<file path="src/rtl/log_pkg.sv">
// Shared log addressing package: default widths and writer FSM states.
// Used by both the writer input control and the reader output control.
package log_pkg;

  localparam int LOG_ENTRY_ADDR_W = 10;
  localparam int LINE_CNT_W       = 8;

  typedef enum logic [2:0] {
    IDLE = 3'd0,
    HDR  = 3'd1,
    DATA = 3'd2,
    DROP = 3'd3,
    DONE = 3'd4
  } log_writer_state_e;

endpackage

</file>
<file path="src/rtl/log_writer_in_ctrl_if.sv">
// Handshake bundle for the log writer input control.
// master: network/parse source + log memory (drives requests and write ready).
// slave : the writer control block.
interface log_writer_in_ctrl_if #(
  parameter int LOG_ENTRY_ADDR_W = log_pkg::LOG_ENTRY_ADDR_W,
  parameter int LINE_CNT_W       = log_pkg::LINE_CNT_W
);
  logic                        start_req_val;
  logic [LOG_ENTRY_ADDR_W-1:0] start_req_addr;
  logic                        start_req_rdy;
  logic                        src_writer_hdr_val;
  logic [LINE_CNT_W-1:0]       src_writer_hdr_lines_m1;
  logic                        src_writer_hdr_last_entry;
  logic                        writer_src_hdr_rdy;
  logic                        src_writer_data_val;
  logic                        src_writer_data_last;
  logic                        writer_src_data_rdy;
  logic                        out_log_wr_val;
  logic                        out_log_wr_last;
  logic                        log_out_wr_rdy;
  logic [LOG_ENTRY_ADDR_W-1:0] out_entry_addr;
  logic [LINE_CNT_W-1:0]       out_line_offset;
  logic                        batch_done;
  logic                        entry_len_err;

  modport master (
    output start_req_val, start_req_addr,
    output src_writer_hdr_val, src_writer_hdr_lines_m1, src_writer_hdr_last_entry,
    output src_writer_data_val, src_writer_data_last, log_out_wr_rdy,
    input  start_req_rdy, writer_src_hdr_rdy, writer_src_data_rdy,
    input  out_log_wr_val, out_log_wr_last, out_entry_addr, out_line_offset,
    input  batch_done, entry_len_err
  );

  modport slave (
    input  start_req_val, start_req_addr,
    input  src_writer_hdr_val, src_writer_hdr_lines_m1, src_writer_hdr_last_entry,
    input  src_writer_data_val, src_writer_data_last, log_out_wr_rdy,
    output start_req_rdy, writer_src_hdr_rdy, writer_src_data_rdy,
    output out_log_wr_val, out_log_wr_last, out_entry_addr, out_line_offset,
    output batch_done, entry_len_err
  );
endinterface

</file>
<file path="src/rtl/log_writer_in_ctrl.sv">
// Log writer input control: takes a batch start address, then per-entry
// headers and data lines, and passes lines straight through to log memory
// tagged with entry address and line offset.
// Build option LOG_WRITER_LEN_CHECK_EN: enforce header line counts, drop
// excess lines and pulse entry_len_err on any length mismatch.
module log_writer_in_ctrl #(
  parameter int LOG_ENTRY_ADDR_W = log_pkg::LOG_ENTRY_ADDR_W,
  parameter int LINE_CNT_W       = log_pkg::LINE_CNT_W
) (
  input logic                 clk,
  input logic                 rst_n,
  log_writer_in_ctrl_if.slave bus
);
  import log_pkg::*;

  log_writer_state_e           r_state, w_state_nxt;
  logic [LOG_ENTRY_ADDR_W-1:0] r_entry_addr, w_entry_addr_nxt;
  logic [LINE_CNT_W-1:0]       r_line_offset, w_line_offset_nxt;
  logic                        r_last_entry;
  logic                        r_batch_done;
  logic                        w_data_hs;
  logic                        w_eoe;

`ifdef LOG_WRITER_LEN_CHECK_EN
  logic [LINE_CNT_W-1:0] r_lines_m1;
  logic                  r_len_err, w_len_err_nxt;
  logic                  w_cnt_end;

  // Entry ends on the source's last flag or when the header count is reached.
  assign w_cnt_end = (r_line_offset == r_lines_m1);
  assign w_eoe     = bus.src_writer_data_last | w_cnt_end;
`else
  assign w_eoe = bus.src_writer_data_last;
`endif

  assign w_data_hs = bus.src_writer_data_val & bus.log_out_wr_rdy;

  // Next-state, counter updates and handshake outputs.
  always_comb begin
    w_state_nxt             = r_state;
    w_entry_addr_nxt        = r_entry_addr;
    w_line_offset_nxt       = r_line_offset;
    bus.start_req_rdy       = 1'b0;
    bus.writer_src_hdr_rdy  = 1'b0;
    bus.writer_src_data_rdy = 1'b0;
    bus.out_log_wr_val      = 1'b0;
    bus.out_log_wr_last     = 1'b0;
`ifdef LOG_WRITER_LEN_CHECK_EN
    w_len_err_nxt           = 1'b0;
`endif
    case (r_state)
      IDLE: begin
        bus.start_req_rdy = 1'b1;
        if (bus.start_req_val) begin
          w_entry_addr_nxt = bus.start_req_addr;
          w_state_nxt      = HDR;
        end
      end
      HDR: begin
        bus.writer_src_hdr_rdy = 1'b1;
        if (bus.src_writer_hdr_val) begin
          w_line_offset_nxt = '0;
          w_state_nxt       = DATA;
        end
      end
      DATA: begin
        // Zero-latency pass-through; memory backpressure goes straight upstream.
        bus.out_log_wr_val      = bus.src_writer_data_val;
        bus.writer_src_data_rdy = bus.log_out_wr_rdy;
        bus.out_log_wr_last     = w_eoe;
        if (w_data_hs) begin
          if (w_eoe) begin
            w_entry_addr_nxt  = r_entry_addr + 1'b1;
            w_line_offset_nxt = '0;
            w_state_nxt       = r_last_entry ? DONE : HDR;
`ifdef LOG_WRITER_LEN_CHECK_EN
            if (!bus.src_writer_data_last) begin
              // Source has more lines than advertised: swallow the rest.
              w_len_err_nxt = 1'b1;
              w_state_nxt   = DROP;
            end else if (!w_cnt_end) begin
              w_len_err_nxt = 1'b1;
            end
`endif
          end else begin
            w_line_offset_nxt = r_line_offset + 1'b1;
          end
        end
      end
`ifdef LOG_WRITER_LEN_CHECK_EN
      DROP: begin
        bus.writer_src_data_rdy = 1'b1;
        if (bus.src_writer_data_val && bus.src_writer_data_last)
          w_state_nxt = r_last_entry ? DONE : HDR;
      end
`endif
      DONE: w_state_nxt = IDLE;
      default: w_state_nxt = IDLE;
    endcase
  end

  // State, address/offset counters, header latch and done pulse.
  always_ff @(posedge clk or negedge rst_n) begin
    if (!rst_n) begin
      r_state       <= IDLE;
      r_entry_addr  <= '0;
      r_line_offset <= '0;
      r_last_entry  <= 1'b0;
      r_batch_done  <= 1'b0;
    end else begin
      r_state       <= w_state_nxt;
      r_entry_addr  <= w_entry_addr_nxt;
      r_line_offset <= w_line_offset_nxt;
      r_batch_done  <= (w_state_nxt == DONE);
      if (r_state == HDR && bus.src_writer_hdr_val)
        r_last_entry <= bus.src_writer_hdr_last_entry;
    end
  end

`ifdef LOG_WRITER_LEN_CHECK_EN
  // Line count latch and registered length-error pulse.
  always_ff @(posedge clk or negedge rst_n) begin
    if (!rst_n) begin
      r_lines_m1 <= '0;
      r_len_err  <= 1'b0;
    end else begin
      r_len_err <= w_len_err_nxt;
      if (r_state == HDR && bus.src_writer_hdr_val)
        r_lines_m1 <= bus.src_writer_hdr_lines_m1;
    end
  end
  assign bus.entry_len_err = r_len_err;
`else
  assign bus.entry_len_err = 1'b0;
`endif

  assign bus.out_entry_addr  = r_entry_addr;
  assign bus.out_line_offset = r_line_offset;
  assign bus.batch_done      = r_batch_done;

endmodule

</file>
<file path="src/flat_wrapper.sv">
// flat-port wrapper written by rule: the top's interface ports become plain ports
module log_writer_in_ctrl_flat import log_pkg::*;
#(
  parameter int LOG_ENTRY_ADDR_W = log_pkg::LOG_ENTRY_ADDR_W,
  parameter int LINE_CNT_W       = log_pkg::LINE_CNT_W
)
  (clk, rst_n, bus_start_req_val, bus_start_req_addr, bus_src_writer_hdr_val, bus_src_writer_hdr_lines_m1, bus_src_writer_hdr_last_entry, bus_src_writer_data_val, bus_src_writer_data_last, bus_log_out_wr_rdy, bus_start_req_rdy, bus_writer_src_hdr_rdy, bus_writer_src_data_rdy, bus_out_log_wr_val, bus_out_log_wr_last, bus_out_entry_addr, bus_out_line_offset, bus_batch_done, bus_entry_len_err);
  log_writer_in_ctrl_if #(.LOG_ENTRY_ADDR_W(LOG_ENTRY_ADDR_W), .LINE_CNT_W(LINE_CNT_W)) bus_i ();
  input logic clk;
  input logic rst_n;
  input wire logic [$bits(bus_i.start_req_val)-1:0] bus_start_req_val;
  input wire logic [$bits(bus_i.start_req_addr)-1:0] bus_start_req_addr;
  input wire logic [$bits(bus_i.src_writer_hdr_val)-1:0] bus_src_writer_hdr_val;
  input wire logic [$bits(bus_i.src_writer_hdr_lines_m1)-1:0] bus_src_writer_hdr_lines_m1;
  input wire logic [$bits(bus_i.src_writer_hdr_last_entry)-1:0] bus_src_writer_hdr_last_entry;
  input wire logic [$bits(bus_i.src_writer_data_val)-1:0] bus_src_writer_data_val;
  input wire logic [$bits(bus_i.src_writer_data_last)-1:0] bus_src_writer_data_last;
  input wire logic [$bits(bus_i.log_out_wr_rdy)-1:0] bus_log_out_wr_rdy;
  output wire logic [$bits(bus_i.start_req_rdy)-1:0] bus_start_req_rdy;
  output wire logic [$bits(bus_i.writer_src_hdr_rdy)-1:0] bus_writer_src_hdr_rdy;
  output wire logic [$bits(bus_i.writer_src_data_rdy)-1:0] bus_writer_src_data_rdy;
  output wire logic [$bits(bus_i.out_log_wr_val)-1:0] bus_out_log_wr_val;
  output wire logic [$bits(bus_i.out_log_wr_last)-1:0] bus_out_log_wr_last;
  output wire logic [$bits(bus_i.out_entry_addr)-1:0] bus_out_entry_addr;
  output wire logic [$bits(bus_i.out_line_offset)-1:0] bus_out_line_offset;
  output wire logic [$bits(bus_i.batch_done)-1:0] bus_batch_done;
  output wire logic [$bits(bus_i.entry_len_err)-1:0] bus_entry_len_err;
  assign bus_i.start_req_val = bus_start_req_val;
  assign bus_i.start_req_addr = bus_start_req_addr;
  assign bus_i.src_writer_hdr_val = bus_src_writer_hdr_val;
  assign bus_i.src_writer_hdr_lines_m1 = bus_src_writer_hdr_lines_m1;
  assign bus_i.src_writer_hdr_last_entry = bus_src_writer_hdr_last_entry;
  assign bus_i.src_writer_data_val = bus_src_writer_data_val;
  assign bus_i.src_writer_data_last = bus_src_writer_data_last;
  assign bus_i.log_out_wr_rdy = bus_log_out_wr_rdy;
  assign bus_start_req_rdy = bus_i.start_req_rdy;
  assign bus_writer_src_hdr_rdy = bus_i.writer_src_hdr_rdy;
  assign bus_writer_src_data_rdy = bus_i.writer_src_data_rdy;
  assign bus_out_log_wr_val = bus_i.out_log_wr_val;
  assign bus_out_log_wr_last = bus_i.out_log_wr_last;
  assign bus_out_entry_addr = bus_i.out_entry_addr;
  assign bus_out_line_offset = bus_i.out_line_offset;
  assign bus_batch_done = bus_i.batch_done;
  assign bus_entry_len_err = bus_i.entry_len_err;
  log_writer_in_ctrl #(.LOG_ENTRY_ADDR_W(LOG_ENTRY_ADDR_W), .LINE_CNT_W(LINE_CNT_W)) u_core (.clk(clk), .rst_n(rst_n), .bus(bus_i));
endmodule
</file>
<file path="config.mk">
export PLATFORM = ihp-sg13g2
export DESIGN_NAME = log_writer_in_ctrl_flat
export DESIGN_NICKNAME = d
export VERILOG_FILES = /design/src/rtl/log_pkg.sv /design/src/rtl/log_writer_in_ctrl_if.sv /design/src/rtl/log_writer_in_ctrl.sv /design/src/flat_wrapper.sv
export SDC_FILE = /design/constraint.sdc
export NUM_CORES = 1
export LEC_CHECK = 0
export ABC_AREA = 1
export ABC_CLOCK_PERIOD_IN_PS = 1090
export BUFFER_PORTS_ARGS = -buffer_cell sg13g2_buf_2
export CAP_MARGIN = 0
export CORE_MARGIN = 24
export CORE_UTILIZATION = 42
export CTS_CLUSTER_DIAMETER = 30
export DETAILED_ROUTE_END_ITERATION = 8
export PLACE_DENSITY_LB_ADDON = 0.2
export SLEW_MARGIN = 20
export SYNTH_ARGS = -nofsm -noshare
export SYNTH_HDL_FRONTEND = slang
export SYNTH_SLANG_ARGS = --single-unit
</file>
<file path="constraint.sdc">
create_clock -name clk -period 1.09 [get_ports clk]
set_input_delay 0.0545 -clock clk [delete_from_list [all_inputs] [get_ports clk]]
set_output_delay 0.0545 -clock clk [all_outputs]
set_load 0.01 [all_outputs]
</file>
======== Word-level counts from Yosys, hierarchy flattened ========
Index checks and enable logic that the tools add are counted.
word-level totals
  register bits after elaboration ......... 23
  input bits .............................. 26
  output and inout port bits .............. 25
  logic and storage cells ................. 40
cells by class
  add/sub/neg operators ................... 2
  equal/unequal tests ..................... 7
  mux-type cells .......................... 19
  bitwise operators ....................... 1
  reduce and logical (&&, ||, !) cells .... 6
operators with widths
  kind                                                             count
  10-bit two-way mux                                               3
  8-bit two-way mux                                                3
  10-bit case mux with 2 select lines                              1
  8-bit case mux with 2 select lines                               1
  3-bit two-way mux                                                5
  10-bit by 1-bit adder with 10-bit output, second input constant  1
  3-bit case mux with 3 select lines                               1
  8-bit by 1-bit adder with 8-bit output, second input constant    1
  2-bit != test, second input constant                             3
  1-bit two-way mux                                                5
  4-bit AND reduction                                              1
  2-bit nonzero test                                               2
  3-bit by 1-bit == test with 1-bit output, second input constant  1
  3-bit by 2-bit == test with 1-bit output, second input constant  1
  3-bit == test, second input constant                             1
  3-bit logical NOT                                                1
  3-bit AND reduction                                              1
  2-bit by 1-bit != test with 1-bit output, second input constant  1
  1-bit AND                                                        1
  1-bit logical AND                                                1

======== Longest topological paths before layout ========
Gate-level depths: netlist of the first run.
  depth after elaboration ................. 5
  depth in mapped cells ................... 10

======== Worst setup path before layout of the first run ========
Ideal clock, no wire load.
  path type ............................... flip-flop to flip-flop
  start ................................... register, netlist name u_core.bus.batch_done
  end ..................................... register u_core.r_line_offset[7] (netlist: u_core.bus.out_line_offset[7])
  data arrival time ....................... 0.945 ns
  required time ........................... 0.968 ns
  setup slack ............................. 0.023 ns
  stages on the path, launching flop included .. 8
  period minus slack after synthesis ...... 1.067 ns
  cell sequence ........................... dfrbpq_1 -> nor3_1 -> nand2_1 -> nand2_2 -> nand2_2 -> nor2b_2 -> xnor2_1 -> nor2_1
RTL lines
  item                  line                       RTL
  to (signal assigned)  log_writer_in_ctrl.sv:113  r_line_offset <= w_line_offset_nxt;
  to (decl)             log_writer_in_ctrl.sv:18   logic [LINE_CNT_W-1:0] r_line_offset, w_line_offset_nxt;

======== Final worst setup path of the first run ========
  start ................................... register u_core.r_entry_addr[1] (netlist: u_core.bus.out_entry_addr[1])
  end ..................................... register u_core.r_entry_addr[7] (netlist: u_core.bus.out_entry_addr[7])
between the ends
  longest elaborated chain between the ends .. 4
ends and longest elaborated chain
  item                                      line                       RTL
  from (decl)                               log_writer_in_ctrl.sv:17   logic [LOG_ENTRY_ADDR_W-1:0] r_entry_addr, w_entry_addr_nxt;
  from (signal assigned)                    log_writer_in_ctrl.sv:112  r_entry_addr <= w_entry_addr_nxt;
  10-bit by 1-bit adder with 10-bit output  log_writer_in_ctrl.sv:73   w_entry_addr_nxt = r_entry_addr + 1'b1;
  10-bit two-way mux                        log_writer_in_ctrl.sv:72   if (w_eoe) begin
  10-bit two-way mux                        log_writer_in_ctrl.sv:71   if (w_data_hs) begin
  10-bit case mux with 2 select lines       log_writer_in_ctrl.sv:51   case (r_state)
No other way between the ends. The select of a mux whose other input is x is not followed.
A chain may end at the register's enable or synchronous reset.

==> reports/qor.yml, run 1 <==
arrival_ps: 1140
synthMuxAreaShare_pct: 0
root_buffer: "buf_4"
wl_mm: 5.03
syn_to_final_growth_pct: 35.4
hold_start: "bus_start_req_addr[1]"
max-slew-margin-rel_pct: 91.5
holdPathStages: 3
synthesis.instances: 153
clkLatencyLatePin_ps: 190
grt_pass1_vias: 1234
internal_power_mw: 2.15
rsz0062_at_grt: "yes"
power_frac_comb_pct: 37.3
synth_comb_area_leader: "simple AND/OR/NAND/NOR gates"
taps: 0
synth_compound_area_share_pct: 10.9
antenna_found_initial: 0
dr.pass1.iters: 5
dp_hpwl_mm: 3.98
final_common_cell: "buf_2"
gp_congestion: 0.548
wl_metal4_um: 42
synth-xor-area-share_pct: 0.674
htreeDepth: 2
cp_max_fo: 3
worst_pin_slew_ps: 214
dieArea_um2: 14300
die_w_um: 120
p_leak_nw: 133
place_ws_ps: 0.0839
start_util_pct: 44.3
seq_area_frac_synth_pct: 50.0
post-route-drc-count: 0
core_area_um2: 4870
pin_count: 51
final_hold_viol_count: 0
crit_path_end_kind: "flop"
yosysWarnings: 1
cts_buffer_depth: 2
syn_avg_cell_area_um2: 14.1
insertedDiodeCount: 0
num_rows: 18
r2r-start: "u_core.bus.out_entry_addr[1]"
hp-class: "in -> reg"
clock_power_share_pct: 11.3
min_period_ps: 1080
synth_area_um2: 2150
dr_wl_metal3_mm: 2.21
holdPathEnd: "u_core.bus.out_entry_addr[1]"
track_usage_pct: 4.97
grt_pass1_wl_mm: 7.69
critPathKind: "reg -> reg"
cp-start-kind: "flop"
drt_iter0_drc: 63
r2r_end: "u_core.bus.out_entry_addr[7]"
die_h_um: 120
power_frac_seq_pct: 51.4
final_cell_mix: "48 x buf_2, 19 x inv_1, 19 x nor2_1, 18 x nand2_1, 18 x dfrbpq_1"
power_switching_share_pct: 30.2
maxCapViolCount: 0
finClkSkew_ps: 4.86
portBuffers: 41
cp_data_required_time_ps: 1160
drv_fanout: 0
ys_types: 22
cts_buffers: 5
ys_ff_latch: 22
max_freq_ghz: 0.929
reg2reg_depth: 8
worst-r2r-setup-slack_ps: 10
synth_nets: 179
yosys.area_share.simple_pct: 31.0
fin_ws_ps: 13.1
p_per_area_nw_per_um2: 1060
finalCritPeriodShare_pct: 98.8
viasPerCell: 5.39
num_vias: 1213
grt_start_max_net_pins: 9
setup-violations-final: 0
fill_cells: 295
cts_hold_buf: 0
wl_metal2_mm: 2.77
final_max_slew_viol_count: 0
drive_gt1_share_pct: 39.6
wl_per_cell_um: 22.3
fin_util_pct: 59.9
nets: 251
peakVddDrop_uv: 6000
status: "complete, no violations"
cts_tree: "built"
ant_nets: 0
clk_pin_slew_worst_paths_ps: 40
cts_sinks: 22
grt_overflow_total: 0
p_sw_mw: 0.933
==> layout make-up <==
class,instances,area [µm²],area share [%]
inverters,23,140,4.79
flip-flops and latches,22,1090,37.2
clock inverters,2,10.9,0.373
multi-input cells,104,980,33.6
tie cells,1,7.26,0.249
clock buffers,5,72.6,2.49
repair buffers,68,621,21.3
==> per-stage QoR <==
| stage | cell area [µm²] | TNS [ps] | power [mW] | hold slack (ps) | std cells |
|---|---|---|---|---|---|
| after floorplan | 2150 | 0 | 2.11 | 152 | 153 |
| after global placement | 2630 | 0 | 2.54 | 231 | 208 |
| after detailed placement | 2630 | 0 | 2.58 | 239 | 208 |
| after CTS | 2730 | 0 | 2.94 | 32.1 | 217 |
| after global routing | 2920 | -831 | 3.30 | 25.6 | 225 |
| final | 2920 | 0 | 3.09 | 39.0 | 225 |
==> worst max path at each step <==
stage,from,to
2_1_floorplan,u_core.bus.batch_done,u_core.bus.out_line_offset[7]
3_3_place_gp,u_core.bus.out_entry_addr[0],u_core.bus.out_entry_addr[9]
3_5_place_dp,u_core.bus.out_entry_addr[0],u_core.bus.out_entry_addr[9]
4_1_cts,u_core.r_state[1],u_core.bus.out_line_offset[4]
5_1_grt,u_core.bus.out_entry_addr[1],u_core.bus.out_entry_addr[8]
6_report,u_core.bus.out_entry_addr[1],u_core.bus.out_entry_addr[7]
==> power by group through the flow <==
stage / sequential (mW) / combinational [mW] / clock, mW
final: 1.59 / 1.15 / 0.349
after global routing: 1.61 / 1.29 / 0.399
after CTS: 1.57 / 1.01 / 0.359
after detailed placement: 1.59 / 0.991 / 0
after global placement: 1.58 / 0.963 / 0
after floorplan: 1.62 / 0.486 / 0
==> layer usage <==
layer   vias to the layer above  part of all wire (%)  track usage (%)
Metal4                        0                  0.84                0
Metal5                        -                     0                0
Metal3                       12                    44             8.11
Metal2                      552                    55             12.3
Metal1                      649                     -                -
==> critical path, cell delays in order, from the launching register on <==
cell and delay (ps):
dfrbpq_2 190, nand2_2 70, nor3_2 130, nand3_1 120, buf_2 110, nor3_2 120
nand2_1 70, o21ai_1 60, a21oi_1 80
==> synth_stat cells <==
master    number  share of area [%]
buf_1          3                1.0
nand2b_1       4                1.7
nor2_2         4                2.0
a21o_1         1               0.59
inv_1         21                5.3
o21ai_1        6                2.5
nor2_1        21                7.1
nor3_1        10                4.2
inv_2          2               0.67
dfrbpq_1      22                 50
a22oi_1        3                1.5
nand2_1       23                7.8
nand3b_1       1               0.59
xnor2_1        1               0.67
a21oi_1       15                6.3
and2_1         1               0.42
nand2_2        4                2.0
nor3_2         2                1.5
nor2b_2        1               0.59
and3_1         1               0.59
nand3_1        6                2.5
tielo          1               0.34
==> registers in the layout, summed over array words and instances (netlist names) <==
name / count
u_core.bus.batch_done: 1
u_core.bus.out_line_offset: 8
u_core.r_last_entry: 1
u_core.bus.out_entry_addr: 10
u_core.r_state: 2
==> logic make-up after synthesis <==
| family | Yosys count |
|---|---|
| flip-flops | 22 |
| other | 1 |
| buffers and inverters | 26 |
| AO/OA/AOI/OAI | 25 |
| XOR/XNOR | 1 |
| AND/OR/NAND/NOR | 78 |
==> repair_timing <==
item                                    CTS  global route
pin swaps                                 1             8
gates resized for setup                   1            31
endpoints found under the setup margin    3            17
setup buffers                             2             8
(Power assumes the default switching activity.)
==> run 2: changes to the inputs <==
--- a/config.mk
+++ b/config.mk
@@ -6,11 +6,11 @@
 export NUM_CORES = 1
 export LEC_CHECK = 0
 export ABC_AREA = 1
-export ABC_CLOCK_PERIOD_IN_PS = 1090
+export ABC_CLOCK_PERIOD_IN_PS = 1050
 export BUFFER_PORTS_ARGS = -buffer_cell sg13g2_buf_2
 export CAP_MARGIN = 0
 export CORE_MARGIN = 24
-export CORE_UTILIZATION = 42
+export CORE_UTILIZATION = 35
 export CTS_CLUSTER_DIAMETER = 30
 export DETAILED_ROUTE_END_ITERATION = 8
 export PLACE_DENSITY_LB_ADDON = 0.2
==> constraint.sdc (replaced) <==
create_clock -name clk -period 1.05 [get_ports clk]
set_input_delay 0.0525 -clock clk [delete_from_list [all_inputs] [get_ports clk]]
set_output_delay 0.0525 -clock clk [all_outputs]
set_load 0.01 [all_outputs]
==> reports/qor.yml, run 2 (synthesized netlist as in run 1, its figures left out) <==
status: "complete, but fails checks"  # was complete, no violations
violations: "negative setup slack"
rsz0062_at_grt: "yes"  # unchanged
htreeDepth: 2  # unchanged
largest_reg_flops: 10  # unchanged
num_rows: 20  # was 18
setup_tns_ps: -50.0  # was 0 ps
critPathKind: "reg -> reg"  # unchanged
dr_wl_metal3_mm: 2.17  # was 2.21 mm
min_period_ps: 1090  # was 1080 ps
clk_pin_slew_worst_paths_ps: 40  # about the same
track_usage_pct: 4.40  # was 4.97%
cts_hold_buf: 0  # unchanged
cp-start-kind: "flop"  # unchanged
grt_pass1_vias: 1260  # was 1234
drt_iter0_drc: 51  # was 63
dp.cells: 213  # was 208
power.total_mw: 3.37  # was 3.09 mW
drv_fanout: 0  # unchanged
cts_buffer_depth: 2  # unchanged
cts_tree: "built"  # unchanged
final_cell_mix: "46 x buf_2, 23 x buf_1, 17 x inv_1, 17 x nand2_1"  # was 48 x buf_2, 19 x inv_1, 19 x nor2_1, 18 x nand2_1, 18 x dfrbpq_1
wl_per_cell_um: 22.5  # was 22.3 µm
peakVddDrop_uv: 6930  # was 6000 µV
whs_ps: 38.1  # was 39.0 ps
wl_mm: 5.24  # was 5.03 mm
p_leak_nw: 196  # was 133 nW
insertedDiodeCount: 0  # unchanged
root_buffer: "buf_4"  # unchanged
start_util_pct: 36.4  # was 44.3%
gp_congestion: 0.510  # was 0.548
dp_hpwl_mm: 4.05  # was 3.98 mm
antenna_found_initial: 0  # unchanged
pin_count: 51  # unchanged
cts_buffers: 5  # unchanged
max_freq_ghz: 0.917  # was 0.929 GHz
place_ws_ps: -31.9  # was 0.0839 ps
final_hold_viol_count: 0  # unchanged
cp_data_required_time_ps: 1130  # was 1160 ps
design_area_um2: 3080  # was 2920 µm²
finClkSkew_ps: 3.70  # was 4.86 ps
final_cell_count_no_fill: 233  # was 225
max-slew-margin-rel_pct: 91.3  # was 91.5%
dieArea_um2: 16000  # was 14300 µm²
wl_metal4_um: 66  # was 42 µm
dpl-instance-area_um2: 2690  # was 2630 µm²
ant_nets: 0  # unchanged
drive_gt1_share_pct: 44.6  # was 39.6%
nets: 259  # was 251
dr.pass1.iters: 4  # was 5
worst_pin_slew_ps: 219  # was 214 ps
taps: 0  # unchanged
cts_sinks: 22  # unchanged
post-route-drc-count: 0  # unchanged
final_common_cell: "buf_2"  # unchanged
wl_metal2_mm: 3.00  # was 2.77 mm
fin_ws_ps: -41.0  # was 13.1 ps
grt_overflow_total: 0  # unchanged
hp-class: "in -> reg"  # unchanged
arrival_ps: 1170  # was 1140 ps
core_area_um2: 5910  # was 4870 µm²
clkLatencyLatePin_ps: 190  # about the same
die_h_um: 126  # was 120 µm
p_per_area_nw_per_um2: 1100  # was 1060 nW/µm²
num_vias: 1219  # was 1213
crit_path_end_kind: "flop"  # unchanged
grt_start_max_net_pins: 9  # unchanged
viasPerCell: 5.23  # was 5.39
portBuffers: 41  # unchanged
grt_pass1_wl_mm: 7.76  # was 7.69 mm
die_w_um: 126  # was 120 µm
final_max_slew_viol_count: 0  # unchanged
fin_util_pct: 52.0  # was 59.9%
finalCritPeriodShare_pct: 104  # was 98.8%
syn_to_final_growth_pct: 42.9  # was 35.4%
setup-violations-final: 2  # was 0
maxCapViolCount: 0  # unchanged
cp_max_fo: 3  # unchanged
## run 2: changes by cell type in the layout (fill, tap and decap cells not counted), moves of 2 or more
cell	before	now
a21oi_1	15	11
a21oi_2	0	4
buf_1	17	23
buf_2	48	46
buf_8	2	5
dfrbpq_1	18	16
dfrbpq_2	4	6
inv_1	19	17
inv_2	5	7
nor2_1	19	16
nor2_2	6	9
## run 2: cell type report
type	count	area [µm²]
multi-input cells	104	1020
inverters	23	143
clock inverters	2	10.9
repair buffers	76	731
tie cells	1	7.26
fillers	345	2840
clock buffers	5	72.6
flip-flops and latches	22	1090
## run 2: critical path, stage by stage (launching register included)
cell,delay (ps)
dfrbpq_2,200
inv_2,40
nor3_2,100
nand3_1,100
buf_2,110
nor3_2,140
buf_1,110
nand2b_1,50
nand3_1,40
nand2_1,50
nand2_1,30
## run 2: path summary, 6_finish.rpt
check | start | endpoint | slack (ps) | depth (start not counted)
min in group asynchronous | rst_n | u_core.bus.out_line_offset[6] | 90 | 1
hold reg to reg | u_core.r_last_entry | u_core.bus.batch_done | 300 | 2
setup reg to reg | u_core.bus.out_entry_addr[3] | u_core.bus.out_entry_addr[8] | -40 | 10
max in group asynchronous | rst_n | u_core.bus.out_line_offset[1] | 670 | 2
hold / removal | bus_start_req_addr[1] | u_core.bus.out_entry_addr[1] | 40 | 3
setup / recovery | u_core.bus.out_entry_addr[3] | u_core.bus.out_entry_addr[8] | -40 | 10
## run 2: per-layer routing
metal   global-route usage, %  share of wire, %  vias up
Metal1                      -                 -      663
Metal2                   10.9                57      538
Metal3                   7.04                41       18
Metal4                  0.117               1.3        0
Metal5                      0                 0        -
## run 2: power breakdown
group | internal [mW] | switching, mW | total (mW)
combinational | 0.633 | 0.711 | 1.34
sequential | 1.53 | 0.132 | 1.66
clock | 0.181 | 0.188 | 0.369
## run 2: repair_timing
item                       4_1_cts  5_1_grt
setup buffers                    3       11
gates resized for setup          9       35
pin swaps                        5       17
gates cloned                     0        0
setup endpoints to repair       14       19
==> run 3: changes to the inputs <==
--- a/config.mk
+++ b/config.mk
@@ -7,13 +7,14 @@
 export LEC_CHECK = 0
 export ABC_AREA = 1
 export ABC_CLOCK_PERIOD_IN_PS = 1050
-export BUFFER_PORTS_ARGS = -buffer_cell sg13g2_buf_2
+export BUFFER_PORTS_ARGS = -buffer_cell sg13g2_buf_4
 export CAP_MARGIN = 0
 export CORE_MARGIN = 24
 export CORE_UTILIZATION = 35
 export CTS_CLUSTER_DIAMETER = 30
 export DETAILED_ROUTE_END_ITERATION = 8
 export PLACE_DENSITY_LB_ADDON = 0.2
+export REMOVE_ABC_BUFFERS = 1
 export SLEW_MARGIN = 20
 export SYNTH_ARGS = -nofsm -noshare
 export SYNTH_HDL_FRONTEND = slang
==> reports/qor.yml, run 3 (synthesized netlist as in run 1, its figures left out) <==
power_switching_share_pct: 29.8  # was 30.6%
arrival_ps: 1140  # was 1170 ps
status: "complete, but fails checks"  # unchanged
max-slew-margin-rel_pct: 90.1  # was 91.3%
root_buffer: "buf_4"  # unchanged
gp_congestion: 0.511  # was 0.510
die_w_um: 126  # unchanged
dieArea_um2: 16000  # unchanged
cp_max_fo: 5  # was 3
cp_common_cell: "nand2_2"
power_frac_comb_pct: 40.6  # was 39.8%
maxCapViolCount: 0  # unchanged
cp-start-kind: "flop"  # unchanged
worst_pin_slew_ps: 248  # was 219 ps
cp_cell_sequence: "inv_2 -> nor3_2 -> inv_2 -> nor2_2 -> nand2_2 -> nand2_2 -> nand2_2 -> nor2b_2 -> xnor2_1 -> nor2_1"  # was inv_2 -> nor3_2 -> nand3_1 -> buf_2 -> nor3_2 -> buf_1 -> nand2b_1 -> nand3_1 -> nand2_1 -> nand2_1
max_freq_ghz: 0.938  # was 0.917 GHz
num_rows: 20  # unchanged
insertedDiodeCount: 0  # unchanged
internal_power_mw: 2.42  # was 2.34 mW
hp-class: "in -> reg"  # unchanged
pin_count: 51  # unchanged
worst-r2r-setup-slack_ps: -20  # was -40 ps
grt_pass1_vias: 1256  # was 1260
whs_ps: 29.5  # was 38.1 ps
final_hold_viol_count: 0  # unchanged
final_cell_count_no_fill: 230  # was 233
nets: 256  # was 259
crit_path_end_kind: "flop"  # unchanged
dr.pass1.iters: 4  # unchanged
routed.top_layer: "Metal4"  # unchanged
antenna_found_initial: 0  # unchanged
rsz0062_at_grt: "yes"  # unchanged
final_cell_mix: "47 x buf_4, 25 x buf_1, 20 x inv_1, 19 x nor2_1, 19 x nand2_1"  # was 46 x buf_2, 23 x buf_1, 17 x inv_1, 17 x nand2_1
wl_mm: 5.31  # was 5.24 mm
p_leak_nw: 192  # was 196 nW
cts_tree: "built"  # unchanged
violations: "negative setup slack"  # unchanged
core_area_um2: 5910  # unchanged
htreeDepth: 2  # unchanged
cts_hold_buf: 0  # unchanged
setup-violations-final: 4  # was 2
post-route-drc-count: 0  # unchanged
cp_data_required_time_ps: 1120  # was 1130 ps
grt_overflow_total: 0  # unchanged
fin_ws_ps: -15.7  # was -41.0 ps
ant_nets: 0  # unchanged
final_common_cell: "buf_4"  # was buf_2
min_period_ps: 1070  # was 1090 ps
finalCritPeriodShare_pct: 101  # was 104%
grt_start_max_net_pins: 9  # unchanged
portBuffers: 41  # unchanged
grt_pass1_wl_mm: 8.06  # was 7.76 mm
clock_power_share_pct: 11.0  # was 10.9%
largest_reg_flops: 10  # unchanged
fill_cells: 345  # unchanged
viasPerCell: 5.38  # was 5.23
cts_buffers: 5  # unchanged
syn_to_final_growth_pct: 47.6  # was 42.9%
track_usage_pct: 4.58  # was 4.40%
wl_per_cell_um: 23.1  # was 22.5 µm
critPathKind: "reg -> reg"  # unchanged
dp.cells: 213  # unchanged
cts_buffer_depth: 2  # unchanged
start_util_pct: 36.4  # unchanged
num_vias: 1237  # was 1219
dr_wl_metal3_mm: 2.06  # was 2.17 mm
crit_slowest_cell: "dfrbpq_2"  # unchanged
peakVddDrop_uv: 12100  # was 6930 µV
power_frac_seq_pct: 48.5  # was 49.2%
p_per_area_nw_per_um2: 1080  # was 1100 nW/µm²
slowest_delay_ps: 210  # was 200 ps
die_h_um: 126  # unchanged
taps: 0  # unchanged
drv_fanout: 0  # unchanged
drt_iter0_drc: 53  # was 51
clkLatencyLatePin_ps: 190  # about the same
dp_hpwl_mm: 4.04  # was 4.05 mm
drive_gt1_share_pct: 37.4  # was 44.6%
final_max_slew_viol_count: 0  # unchanged
cts_sinks: 22  # unchanged
clk_pin_slew_worst_paths_ps: 50  # was 40 ps
p_sw_mw: 1.02  # was 1.03 mW
wl_metal2_mm: 3.02  # was 3.00 mm
finClkSkew_ps: 4.90  # was 3.70 ps
wl_metal4_um: 236  # was 66 µm
[run 3: repair_timing]
action	4_1_cts	5_1_grt
setup buffers	7	6
endpoints found under the setup margin	10	17
resized for setup	10	18
endpoints found under the hold margin	0	0
pin swaps	8	11
[run 3: final cells by class]
class                           instances  area (µm²)  share of cell area, %
Clock buffer                            5        72.6                   2.28
Clock inverter                          2        10.9                  0.342
Inverter                               23         138                   4.34
Multi-Input combinational cell        104         973                   30.6
Sequential cell                        22        1090                   34.2
Tie cell                                1        7.26                  0.228
Timing Repair Buffer                   73         889                   28.0
[run 3: stage by stage]
step / power (mW) / setup slack (ps) / TNS (ps) / area (µm²) / util (%)
3_5_place_dp: 2.85 / -40.0 / -85.2 / 2900 / 49.0
4_1_cts: 3.34 / -9.57 / -10.1 / 3070 / 51.9
2_1_floorplan: 2.18 / -284 / -2400 / 2130 / -
5_1_grt: 3.67 / -89.8 / -887 / 3180 / 53.7
6_report: 3.44 / -15.7 / -18.1 / 3180 / 53.7
3_3_place_gp: 2.83 / 21.5 / 0 / 2900 / 49.0
[run 3: power by group through the flow]
| stage | Sequential (mW) | Clock (mW) | Combinational [mW] |
|---|---|---|---|
| final | 1.67 | 0.378 | 1.40 |
| after global routing | 1.69 | 0.420 | 1.56 |
| after CTS | 1.64 | 0.391 | 1.31 |
| after detailed placement | 1.65 | 0 | 1.20 |
| after global placement | 1.64 | 0 | 1.18 |
| after floorplan | 1.68 | 0 | 0.494 |
[run 3: final timing paths]
kind                       cells after the start                             to             startpoint
max                                           10  u_core.bus.out_line_offset[7]      u_core.r_state[1]
min                                            3   u_core.bus.out_entry_addr[0]  bus_start_req_addr[0]
max reg2reg                                   10  u_core.bus.out_line_offset[7]      u_core.r_state[1]
min reg2reg                                    2          u_core.bus.batch_done    u_core.r_last_entry
max in group asynchronous                      2  u_core.bus.out_line_offset[1]                  rst_n
min in group asynchronous                      1  u_core.bus.out_line_offset[3]                  rst_n
[run 3: critical path, delay by kind of cell, from the launching register on]
family | cells | cell delay [ps]
and+or+nand+nor | 7 | 550
xor gates and xnor gates | 1 | 90
DFF | 1 | 210
buffers and inverters | 2 | 110
[run 3: metal layers]
layer   vias up  track usage [%]
Metal1      657                -
Metal2      543             12.6
Metal3       37             6.43
Metal4        0                0
Metal5        -                0
